$ cat config.mk
export PLATFORM = ihp-sg13g2
export DESIGN_NAME = pcm_dac_reader
export DESIGN_NICKNAME = d
export VERILOG_FILES = /design/src/rtl/pcm_dac_reader.sv
export SDC_FILE = /design/constraint.sdc
export NUM_CORES = 1
export LEC_CHECK = 0
export BUFFER_PORTS_ARGS = -buffer_cell sg13g2_buf_1
export CORE_MARGIN = 24
export CORE_UTILIZATION = 58
export CTS_BUF_LIST = sg13g2_buf_16
export DETAILED_ROUTE_END_ITERATION = 8
export GPL_TIMING_DRIVEN = 0
export PLACE_DENSITY = 0.81
export SLEW_MARGIN = 10
export SYNTH_ARGS = -nofsm -noshare
export SYNTH_HDL_FRONTEND = slang
export SYNTH_SLANG_ARGS = --single-unit
$ cat constraint.sdc
create_clock -name clk -period 2.6 [get_ports clk]
set_input_delay 0.52 -clock clk [delete_from_list [all_inputs] [get_ports clk]]
set_output_delay 0.52 -clock clk [all_outputs]
set_load 0.02 [all_outputs]
$ cat src/rtl/pcm_dac_reader.sv
// Consumer end of the PCM sample FIFO: fetches one mono sample at a time and
// streams it to an audio DAC as a left-justified stereo frame (same sample on L and R).
module pcm_dac_reader #(
  parameter int CLK_DIV = 4,
  parameter int WIDTH   = 16
) (
  input  logic             clk,
  input  logic             aclr,
  input  logic             fifo_empty,
  input  logic [WIDTH-1:0] fifo_q,
  output logic             fifo_rdreq,
  output logic             dac_sclk,
  output logic             dac_lrclk,
  output logic             dac_sdata,
  output logic             underrun
);

  localparam int FRAME = 2 * WIDTH;
  localparam int DIV_W = (CLK_DIV > 1) ? $clog2(CLK_DIV) : 1;
  localparam int BIT_W = $clog2(FRAME);
  localparam logic [DIV_W-1:0] DIV_LAST = DIV_W'(CLK_DIV - 1);
  localparam logic [BIT_W-1:0] BIT_LAST = BIT_W'(FRAME - 1);
  localparam logic [BIT_W-1:0] R_FIRST  = BIT_W'(WIDTH);

  // hold_valid and rd_pending are mutually exclusive, so they share one state.
  typedef enum logic [1:0] {
    S_EMPTY,
    S_PENDING,
    S_HELD
  } fetch_state_e;

  fetch_state_e     state_q, state_d;
  logic [DIV_W-1:0] div_cnt_q, div_cnt_d;
  logic [BIT_W-1:0] bit_cnt_q, bit_cnt_d;
  logic [FRAME-1:0] shift_q, shift_d;
  logic [WIDTH-1:0] hold_q, hold_d;
  logic             sclk_q, sclk_d;
  logic             lrclk_q, lrclk_d;
  logic             sdata_q, sdata_d;
  logic             underrun_q, underrun_d;
  logic             tick, fall, frame_load, rd_issue;

  always_ff @(posedge clk or posedge aclr) begin
    if (aclr) begin
      state_q    <= S_EMPTY;
      div_cnt_q  <= '0;
      bit_cnt_q  <= BIT_LAST;
      shift_q    <= '0;
      hold_q     <= '0;
      sclk_q     <= 1'b0;
      lrclk_q    <= 1'b0;
      sdata_q    <= 1'b0;
      underrun_q <= 1'b0;
    end else begin
      state_q    <= state_d;
      div_cnt_q  <= div_cnt_d;
      bit_cnt_q  <= bit_cnt_d;
      shift_q    <= shift_d;
      hold_q     <= hold_d;
      sclk_q     <= sclk_d;
      lrclk_q    <= lrclk_d;
      sdata_q    <= sdata_d;
      underrun_q <= underrun_d;
    end
  end

  always_comb begin
    div_cnt_d  = div_cnt_q + 1'b1;
    sclk_d     = sclk_q;
    bit_cnt_d  = bit_cnt_q;
    lrclk_d    = lrclk_q;
    sdata_d    = sdata_q;
    shift_d    = shift_q;
    underrun_d = 1'b0;

    tick       = (div_cnt_q == DIV_LAST);
    fall       = tick && sclk_q;
    frame_load = fall && (bit_cnt_q == BIT_LAST);

    if (tick) begin
      div_cnt_d = '0;
      sclk_d    = ~sclk_q;
    end

    // All serial outputs move on the sclk falling edge so the DAC samples mid-bit.
    if (fall) begin
      bit_cnt_d = (bit_cnt_q == BIT_LAST) ? '0 : bit_cnt_q + 1'b1;
      lrclk_d   = (bit_cnt_d >= R_FIRST);
      if (frame_load) begin
        if (state_q == S_HELD) begin
          shift_d = {hold_q, hold_q};
          sdata_d = hold_q[WIDTH-1];
        end else begin
          shift_d    = '0;
          sdata_d    = 1'b0;
          underrun_d = 1'b1;
        end
      end else begin
        shift_d = shift_q << 1;
        sdata_d = shift_q[FRAME-2];
      end
    end
  end

  // A capture coinciding with an empty-handed frame load still counts as underrun;
  // the captured word waits for the following frame.
  always_comb begin
    state_d  = state_q;
    hold_d   = hold_q;
    rd_issue = 1'b0;
    case (state_q)
      S_EMPTY: begin
        if (!fifo_empty) begin
          rd_issue = 1'b1;
          state_d  = S_PENDING;
        end
      end
      S_PENDING: begin
        hold_d  = fifo_q;
        state_d = S_HELD;
      end
      S_HELD: begin
        if (frame_load) state_d = S_EMPTY;
      end
      default: state_d = S_EMPTY;
    endcase
  end

  assign fifo_rdreq = rd_issue & ~aclr;
  assign dac_sclk   = sclk_q;
  assign dac_lrclk  = lrclk_q;
  assign dac_sdata  = sdata_q;
  assign underrun   = underrun_q;

endmodule

$ cat ihp-sg13g2_excerpts/config.mk
# Some lines of ihp-sg13g2/config.mk
# A value set with ?= is a default, which the design's own settings replace.
export DONT_USE_CELLS += \
sg13g2_lgcp_1 \
sg13g2_sighold \
sg13g2_slgcp_1 \
sg13g2_dfrbp_2
export MIN_ROUTING_LAYER    ?= Metal2
export MAX_ROUTING_LAYER    ?= Metal5
$ cat ihp-sg13g2_excerpts/tech.lef
# Some lines of ihp-sg13g2/lef/sg13g2_tech.lef
LAYER Metal1
  TYPE ROUTING ;
  DIRECTION HORIZONTAL ;
  PITCH 0.42 ;
  WIDTH 0.16 ;
END Metal1
LAYER Metal2
  TYPE ROUTING ;
  DIRECTION VERTICAL ;
  PITCH 0.48 ;
  WIDTH 0.20 ;
END Metal2
LAYER Metal3
  TYPE ROUTING ;
  DIRECTION HORIZONTAL ;
  PITCH 0.42 ;
  WIDTH 0.20 ;
END Metal3
LAYER Metal4
  TYPE ROUTING ;
  DIRECTION VERTICAL ;
  PITCH 0.48 ;
  WIDTH 0.20 ;
END Metal4
LAYER Metal5
  TYPE ROUTING ;
  DIRECTION HORIZONTAL ;
  PITCH 0.42 ;
  WIDTH 0.20 ;
END Metal5
# Some lines of ihp-sg13g2/lef/sg13g2_stdcell.lef
SITE CoreSite
  CLASS CORE ;
  SIZE 0.48 BY 3.78 ;
END CoreSite
$ cat ihp-sg13g2_excerpts/setRC.tcl
# Some lines of ihp-sg13g2/setRC.tcl
# kohm/um and pF/um, for estimates until the routed wires are extracted.
set_layer_rc -layer Metal2 -resistance 2.53519E-03 -capacitance 1.69121E-04
set_layer_rc -layer Metal3 -resistance 1.54329E-03 -capacitance 1.82832E-04
set_layer_rc -layer Metal4 -resistance 6.31424E-04 -capacitance 1.66454E-04
set_layer_rc -layer Metal5 -resistance 6.84051E-04 -capacitance 8.57431E-05
set_wire_rc -signal -resistance 2.07259E-03 -capacitance 1.73072E-04
set_wire_rc -clock -resistance 2.48603E-03 -capacitance 1.44812E-04
$ cat ihp-sg13g2_excerpts/cells.lib
/* Excerpt of the cell library that the flow read, with its values unchanged. Cells: for some kinds
   of gate, the type with the most instances after synthesis of run 1. Some cells of the worst setup
   path after synthesis of run 1 are included. Delay tables are given for some arcs of that path.
   Everything else is left out. */
/* ihp-sg13g2/lib/sg13g2_stdcell_typ_1p20V_25C.lib */
library (sg13g2_stdcell_typ_1p20V_25C) {
  delay_model : table_lookup;
  capacitive_load_unit (1,pf);
  leakage_power_unit : "1pW";
  time_unit : "1ns";
  voltage_unit : "1V";
  nom_temperature : 25;
  nom_voltage : 1.2;
  operating_conditions (sg13g2_stdcell_typ_1p20V_25C) {
    process : 1;
    temperature : 25;
    voltage : 1.2;
  }
  lu_table_template (TIMING_DELAY_7x7ds1) {
    variable_1 : input_net_transition;
    variable_2 : total_output_net_capacitance;
  }
  cell (sg13g2_and2_1) {
    area : 9.072;
    pin (X) {
      direction : "output";
      function : "(A*B)";
      max_capacitance : 0.3;
      timing () {
        related_pin : "A";
        timing_sense : positive_unate;
        timing_type : combinational;
        cell_rise (TIMING_DELAY_7x7ds1) {
          index_1 ("0.0186, 0.0966, 0.174, 0.3294, 0.6408, 1.263, 2.5074");
          index_2 ("0.001, 0.0234, 0.039, 0.0648, 0.108, 0.18, 0.3");
          values ( \
            "0.0662975, 0.135082, 0.178785, 0.250414, 0.370133, 0.569514, 0.901405", \
            "0.0984872, 0.168245, 0.211872, 0.283658, 0.403311, 0.603293, 0.934841", \
            "0.119611, 0.190195, 0.234048, 0.305842, 0.425474, 0.624939, 0.957404", \
            "0.149466, 0.222967, 0.266575, 0.337999, 0.457728, 0.657588, 0.989787", \
            "0.189275, 0.270038, 0.31354, 0.384691, 0.503639, 0.703789, 1.03538", \
            "0.24278, 0.336912, 0.380839, 0.4522, 0.570777, 0.769751, 1.10164", \
            "0.314294, 0.430414, 0.478318, 0.550556, 0.670703, 0.870141, 1.2022" \
          );
        }
      }
    }
    pin (A) {
      direction : "input";
      capacitance : 0.00254256;
    }
    pin (B) {
      direction : "input";
      capacitance : 0.00253612;
    }
  }
  cell (sg13g2_dfrbpq_1) {
    area : 48.9888;
    cell_leakage_power : 510.516;
    pin (Q) {
      direction : "output";
      function : "IQ";
      max_capacitance : 0.3;
    }
    pin (CLK) {
      direction : "input";
      capacitance : 0.00276968;
    }
    pin (D) {
      direction : "input";
      capacitance : 0.00141962;
    }
    pin (RESET_B) {
      direction : "input";
      capacitance : 0.00508666;
    }
    ff (IQ,IQN) {
      clear : "RESET_B'";
      clocked_on : "CLK";
      next_state : "D";
    }
  }
  cell (sg13g2_inv_1) {
    area : 5.4432;
    pin (Y) {
      direction : "output";
      function : "!(A)";
      max_capacitance : 0.3;
      timing () {
        related_pin : "A";
        timing_sense : negative_unate;
        timing_type : combinational;
        cell_rise (TIMING_DELAY_7x7ds1) {
          index_1 ("0.0186, 0.0966, 0.174, 0.3294, 0.6408, 1.263, 2.5074");
          index_2 ("0.001, 0.0234, 0.039, 0.0648, 0.108, 0.18, 0.3");
          values ( \
            "0.0205647, 0.0848969, 0.128137, 0.199515, 0.318905, 0.518173, 0.849492", \
            "0.0398334, 0.127379, 0.172342, 0.243951, 0.363448, 0.563548, 0.894211", \
            "0.0494593, 0.16103, 0.211237, 0.285953, 0.405855, 0.604919, 0.93662", \
            "0.06145, 0.213087, 0.276414, 0.363301, 0.491278, 0.693125, 1.02497", \
            "0.0755205, 0.288689, 0.374069, 0.487653, 0.64212, 0.86334, 1.20383", \
            "0.0904964, 0.386189, 0.508826, 0.663145, 0.869187, 1.1435, 1.52963", \
            "0.103076, 0.507299, 0.680755, 0.904929, 1.19043, 1.56201, 2.05537" \
          );
        }
      }
    }
    pin (A) {
      direction : "input";
      capacitance : 0.00286745;
    }
  }
  cell (sg13g2_nand2_1) {
    area : 7.2576;
    cell_leakage_power : 81.2456;
    pin (Y) {
      direction : "output";
      function : "!(A*B)";
      max_capacitance : 0.3;
    }
    pin (A) {
      direction : "input";
      capacitance : 0.00288593;
    }
    pin (B) {
      direction : "input";
      capacitance : 0.00297812;
    }
  }
  cell (sg13g2_o21ai_1) {
    area : 9.072;
    cell_leakage_power : 126.64;
    pin (Y) {
      direction : "output";
      function : "!((A1+A2)*B1)";
      max_capacitance : 0.3;
    }
    pin (A1) {
      direction : "input";
      capacitance : 0.00337155;
    }
    pin (A2) {
      direction : "input";
      capacitance : 0.0033406;
    }
    pin (B1) {
      direction : "input";
      capacitance : 0.00320963;
    }
  }
}
; Use of the excerpt's cells after synthesis of run 1
[synth_cells_by_type]
columns = lib_cell, count, total_area_um2
row1 = dfrbpq_1, 60, 2939.3
row2 = nand2_1, 34, 246.8
row3 = o21ai_1, 33, 299.4
row4 = and2_1, 2, 18.1
row5 = inv_1, 2, 10.9
row6 = types not in the excerpt (17), 87, 1154.6
row7 = total, 218, 4669.1

; Slew, load and delay along the worst setup path after synthesis of run 1
; Ideal clock, no wire load.
[synth_path_start]
kind = input to output
port_arrival_ns = 0.5200
[synth_path_arcs]
columns = lib_cell, arc, edges, input_slew_ns, load_pF, cell_delay_ns
row1 = inv_1, A -> Y, fall -> rise, 0.0000, 0.3083, 0.8619
row2 = and2_1, A -> X, rise -> rise, 1.2451, 0.0200, 0.3208
[synth_capture]
arrival_time_ns = 1.7026
required_ns = 2.0800
setup_slack_ns = 0.3774

==> impl_results.md, run 1 <==
* Status: complete, but fails checks
* Failing checks: max-fanout violations
* TritonCTS clock tree: done
* Antenna-violating nets left at 0
* Via count at 1918
* P&R area growth vs syn at 24.28%
* Final wirelength at roughly 8.3 mm
* Avg Inst Size Synth at 21.42 µm²
* Row cnt at 23
* Critical path class: in2out
* Fmax at 497.6 MHz
* Cell area after synthesis at 4670 µm²
* Io pins at 24
* Initial antenna violation count at 0
* Input/output buffers at 23
* Clock latency on the worst-skew pair at approximately 0.21 ns
* Layout cell share with drive strength beyond 1 at 0.09790
* Vias in the first global route at 1925
* Core region area at just under 8000 µm²
* # fillers at 316
* Critical path data arrival time at 1.49 ns
* Leading area contributor after synthesis: dfrbpq_1
* Gr usage total at 0.06225
* Crit-path max FO at 8
* Vias per inst at 6.706
* Max Cap Viol at 0
* Total grt overflow at 0
* Post-CTS Resized at 0
* DR WL/cell at approximately 30 µm
* CTS HTree Levels at 4
* CTS Hold Bufs at 0
* Metal3 Use GR at 0.09176
* Final Hold Fails at 0
* Overall power at 3147 µW
* Leakage at around 0.17 µW
* Synth area leaders: dfrbpq_1 (63%), a22oi_1 (7.2%), o21ai_1 (6.4%), mux2_1 (6.2%), nand2_1 (5.3%)
* Required @ worst endpoint at 2.08 ns
* DRT Pass-1 Iters at 4
* GR peak layer: Metal2
* Synthesized flop and latch total at 60
* Unique masters post-synth at 22
* Metal2 usage at 0.1662
* Relative slew margins at 0.8422
* Pins over their fanout limit at 1
* CP endpoint kind: primary output
* Setup Viol. Count Final at 0
* Mapped Nets at around 240
* Shortest period the worst path allows at 2.010 ns
* Starting Density at 0.6017
* Clock sink total at 60
* Num CTS Buffers at 17
* CP startpoint kind: input pin
* Hold WS at 0.2802 ns
* Clk root buf: buf_16
* HPWL Detailed at 6.151 mm
* Mapped Cells at 218
* Unrepaired setup endpoints after global routing: no
* CTS max path bufs at 2
* Total die area at 18970 µm²
* Pwr Density at approximately 540 nW/µm²
* Post-CTS setup buffers at 0
* Final setup margin at 0.5905 ns
* Max VDD drop at 2.710 mV
* Worst Skew at 0.006162 ns
* First-pass GRT wire length at 13.07 mm
* Yosys top cell area share at 0.6295
* # DRC at 0
* Iter 0 DRT Violations at approximately 160
* Synth warnings at 1
* Hold crit path type: reg2reg
* Place WS at around 0.57 ns
* Final period util at 0.7729
* Die Height at 137.7 µm
* Final net count at roughly 300
* Routability cong. at between 0.4 and 0.5
* Antenna diodes at 0
* Clock slew at reported path FFs at 0.02 ns
* Seq/Total Area, Yosys at 0.6295
* Slew Limit Fails at 0
* Worst-margin pin slew at roughly 0.4 ns
* Largest net degree at the start of global routing at 17
* Metal4 Use GR at 0
* Well Taps at 0
* Die width at 137.7 µm
## worst max-delay path, stage by stage
cell and delay, ns:
buf_1 0.05, inv_1 0.04, buf_1 0.13, buf_1 0.23, buf_1 0.26, and2_1 0.13, buf_1 0.12
## per-layer routing
metal,routed length (µm),vias to the layer above
Metal1,-,961
Metal2,4599,905
Metal3,3421,52
Metal4,311,0
Metal5,0,-
## stage by stage
stage	utilization	instances	setup TNS [ns]	instance area, µm²
after floorplan	-	218	0	4670
after global placement	0.6232	241	-0.05405	4837
after detailed placement	0.6456	265	0	5011
after CTS	0.7478	286	0	5804
after global routing	0.7478	286	0	5804
final	0.7478	286	0	5804
## layout make-up
cell class                      count  area (µm²)  share of cell area
Timing Repair Buffer               47       341.1             0.05877
Clock buffer                       17       771.1              0.1329
Buffer                             18       259.5             0.04470
Sequential cell                    60        2939              0.5064
Multi-Input combinational cell    138        1461              0.2516
Inverter                            2       10.89            0.001876
Clock inverter                      4       21.77            0.003751
## final timing paths
kind / endpoint / start / depth (start not counted) / slack, ns
setup / recovery: fifo_rdreq / aclr / 7 / 0.59
hold / removal: shift_q[22]$_DFFE_PP0P_ / shift_q[22]$_DFFE_PP0P_ / 2 / 0.28
setup reg to reg: shift_q[3]$_DFFE_PP0P_ / bit_cnt_q[0]$_DFFE_PP1P_ / 7 / 1.00
hold reg to reg: shift_q[22]$_DFFE_PP0P_ / shift_q[22]$_DFFE_PP0P_ / 2 / 0.28
max in group asynchronous: dac_sclk$_DFFE_PP0P_ / aclr / 5 / 1.39
min in group asynchronous: underrun$_DFF_PP0_ / aclr / 3 / 0.67
## power by group
part | internal, µW | switching, µW | total (µW)
clock | 945 | 328 | 1270
sequential | 1530 | 104 | 1640
combinational | 138 | 99.4 | 238
total | 2620 | 531 | 3150
## placed cells by master (no fill, tap or decap), drive strengths merged
master and instances:
nand2b 2, dfrbpq 60, a22oi 31, nor3 2, inv 6, nor4 2
and2 2, xnor2 3, nand2 34, nor2 1, mux2 16, or4 1
o21ai 33, buf 82, nand3 1, xor2 4, a21o 2, nor2b 3
or3 1
## flip-flops by register name, summed over array words and instances, names as in the netlist
name,count
dac_sdata,1
hold_q,16
dac_sclk,1
state_q,2
div_cnt_q,2
shift_q,31
dac_lrclk,1
underrun,1
bit_cnt_q,5
## cells by family (layout without fill, tap and decap cells)
kind of cell | Yosys count | after routing | synth area share
flops | 60 | 60 | 0.6295
simple gates | 49 | 49 | 0.08705
xor+xnor | 7 | 7 | 0.02176
mux | 16 | 16 | 0.06218
compound gates | 66 | 66 | 0.1416
buf+inv | 20 | 88 | 0.05790
## synthesized netlist by cell type
cell type   n
a21o_1      2
a22oi_1    31
and2_1      2
buf_1       9
buf_4       2
buf_8       7
dfrbpq_1   60
inv_1       2
mux2_1     16
nand2_1    34
nand2b_1    2
nand3_1     1
nor2_1      1
nor2b_1     3
nor3_1      2
nor4_1      1
nor4_2      1
o21ai_1    33
or3_2       1
or4_1       1
xnor2_1     3
xor2_1      4
Note: power is estimated with default switching activity, not from simulation.
==> run 2: changes to the inputs <==
Settings changed: CORE_UTILIZATION 58 to 52, PLACE_DENSITY 0.81 to 0.77.
Clock period 2.6 ns to 1.65 ns, I/O delays scaled along.
==> run 2 against run 1 <==
Net effect: the flow still finishes with violations (max-fanout violations); sequential power is 57% higher; die area is 7.4% higher; via count decreased by 2.5%; critical endpoint unchanged; worst hold slack worse by 0.026 ns; clock skew decreased by 0.0017 ns; sequential cell count did not move; largest power group unchanged; first-iteration DRC count down 30%; highest routed layer unchanged.
==> impl_results.md, run 2 (synthesized netlist as in run 1, its figures left out) <==
* Status: complete, but fails checks (unchanged)
* Failing checks: max-fanout violations (unchanged)
* Required @ worst endpoint at 1.32 ns (was 2.08 ns)
* Reg with most FFs: shift_q (unchanged)
* CP startpoint kind: input pin (unchanged)
* Final Non-Filler Cells at 287 (was 286)
* TritonCTS clock tree: done (unchanged)
* Pwr Density at 849.6 nW/µm² (was 542.2 nW/µm²)
* Clock latency on the worst-skew pair at 0.21 ns (about the same)
* HPWL Detailed at 5.999 mm (was 6.151 mm)
* Die Height at 142.8 µm (was 137.7 µm)
* Final net count at 304 (was 303)
* Largest net degree at the start of global routing at 17 (unchanged)
* # DRC at 0 (unchanged)
* Critical Path Max Stage Delay at 0.25 ns (was 0.26 ns)
* Fmax at 707.2 MHz
* Row cnt at 24 (was 23)
* Iter 0 DRT Violations at 109 (was 155)
* Io pins at 24 (unchanged)
* Setup Viol. Count Final at 0 (unchanged)
* Final Hold Fails at 0 (unchanged)
* Antenna diodes at 0 (unchanged)
* Critical path data arrival time at 1.08 ns (was 1.49 ns)
* CTS HTree Levels at 4 (unchanged)
* CTS Hold Bufs at 0 (unchanged)
* Commonest non-fill, non-tap cell in the layout: dfrbpq_1 (unchanged)
* WP buf/inv at 5 (was 6)
* P&R area growth vs syn at 24.83% (was 24.28%)
* Antenna-violating nets left at 0 (unchanged)
* Max reg flops at 31 (unchanged)
* Placed Cells at 265 (unchanged)
* Num CTS Buffers at 17 (unchanged)
* Hold crit path type: in2reg (was reg2reg)
* Max Cap Viol at 0 (unchanged)
* Most frequent cells in the layout: dfrbpq_1 (60), buf_1 (56), nand2_1 (34), o21ai_1 (33), a22oi_1 (31) (unchanged)
* Initial antenna violation count at 0 (unchanged)
* Final period util at 0.8569
* Final wirelength at 8.141 mm (was 8.332 mm)
* Clock slew at reported path FFs at 0.02 ns (about the same)
* Routability cong. at 0.4571 (was 0.4716)
* CTS max path bufs at 2 (unchanged)
* Slew Limit Fails at 0 (unchanged)
* Hold WS at 0.2541 ns (was 0.2802 ns)
* Layout cell share with drive strength beyond 1 at 0.1045 (was 0.09790)
* Well Taps at 0 (unchanged)
* Core region area at 8578 µm² (was 7762 µm²)
* Clk root buf: buf_16 (unchanged)
* First-pass GRT wire length at 12.88 mm (was 13.07 mm)
* Critical Path Most Common Cell: buf_1 (unchanged)
* CP endpoint kind: primary output (unchanged)
* Critical-path top delay cell: buf_1 (unchanged)
* Leakage at 0.2241 µW (was 0.1722 µW)
* Die width at 142.8 µm (was 137.7 µm)
* Unrepaired setup endpoints after global routing: no (unchanged)
* Input/output buffers at 23 (unchanged)
* Clock sink total at 60 (unchanged)
* Worst Skew at 0.004497 ns (was 0.006162 ns)
* Critical path class: in2out (unchanged)
* CP Cell Sequence: buf_1, inv_2, buf_1, buf_1, and2_1, buf_1 (was buf_1, inv_1, buf_1, buf_1, buf_1, and2_1, buf_1)
* Gr usage total at 0.05927 (was 0.06225)
* Vias per inst at 6.516 (was 6.706)
* Top Registers: shift_q (31), hold_q (16), bit_cnt_q (5) (unchanged)
* Vias in the first global route at 1960 (was 1925)
* DRT Pass-1 Iters at 4 (unchanged)
* Total grt overflow at 0 (unchanged)
* Via count at 1870 (was 1918)
* Pins over their fanout limit at 1 (unchanged)
* Shortest period the worst path allows at 1.414 ns
* Worst-margin pin slew at 0.2768 ns (was 0.3957 ns)
* DR WL/cell at 28.37 µm (was 29.13 µm)
* Crit-path max FO at 8 (unchanged)
* Family with the most delay on the worst path: buffers and inverters (unchanged)
* Total die area at 20380 µm² (was 18970 µm²)
* Starting Density at 0.5444 (was 0.6017)
* Max VDD drop at 6.641 mV (was 2.710 mV)
* Relative slew margins at 0.8896 (was 0.8422)
run 2: cell types whose count changed in the layout (fill, tap and decap cells not counted), sizes merged:
cell / before / now
buf: 82 / 83
run 2: layout make-up:
type,count,area (µm²)
Fill cell,373,2749
Timing Repair Buffer,48,364.7
Sequential cell,60,2939
Clock inverter,4,21.77
Inverter,2,12.70
Multi-Input combinational cell,138,1461
Buffer,18,259.5
Clock buffer,17,771.1
run 2: worst paths after layout:
path                       depth (start not counted)                     start  slack, ns                     end
max                                                6                      aclr       0.24              fifo_rdreq
min reg2reg                                        1    div_cnt_q[1]$_DFF_PP0_       0.28  div_cnt_q[1]$_DFF_PP0_
min in group asynchronous                          3                      aclr       0.50      underrun$_DFF_PP0_
min                                                2                fifo_empty       0.25  state_q[0]$_DFFE_PP0P_
max in group asynchronous                          4                      aclr       0.84   hold_q[8]$_DFFE_PP0P_
max reg2reg                                        8  bit_cnt_q[0]$_DFFE_PP1P_       0.28  shift_q[3]$_DFFE_PP0P_
run 2: per-layer routing:
metal	vias up	track usage	wire length, µm
Metal3	45	0.09230	3469
Metal4	0	0.0002301	201
Metal2	860	0.1514	4470
Metal5	-	0	0
Metal1	965	-	-
run 2: power breakdown:
part           switching (µW)  internal (µW)
Combinational             153            218
Sequential                161           2420
Clock                     517           1490
Total                     830           4120
run 2: repair_timing:
action / in CTS / in global routing
setup buffers: 0 / 1
setup endpoints to repair: 0 / 3
gates resized for setup: 0 / 0
run 2: metrics by stage:
stage	area (µm²)	TNS (ns)	power, µW	worst slack, ns	util
after floorplan	4672	0	2819	0.2988	-
after global placement	4839	-0.006314	2929	-0.006314	0.5641
after detailed placement	5013	0	2959	0.1067	0.5844
after CTS	5806	0	4972	0.09723	0.6768
after global routing	5830	0	5105	0.1649	0.6796
final	5830	0	4953	0.2360	0.6796
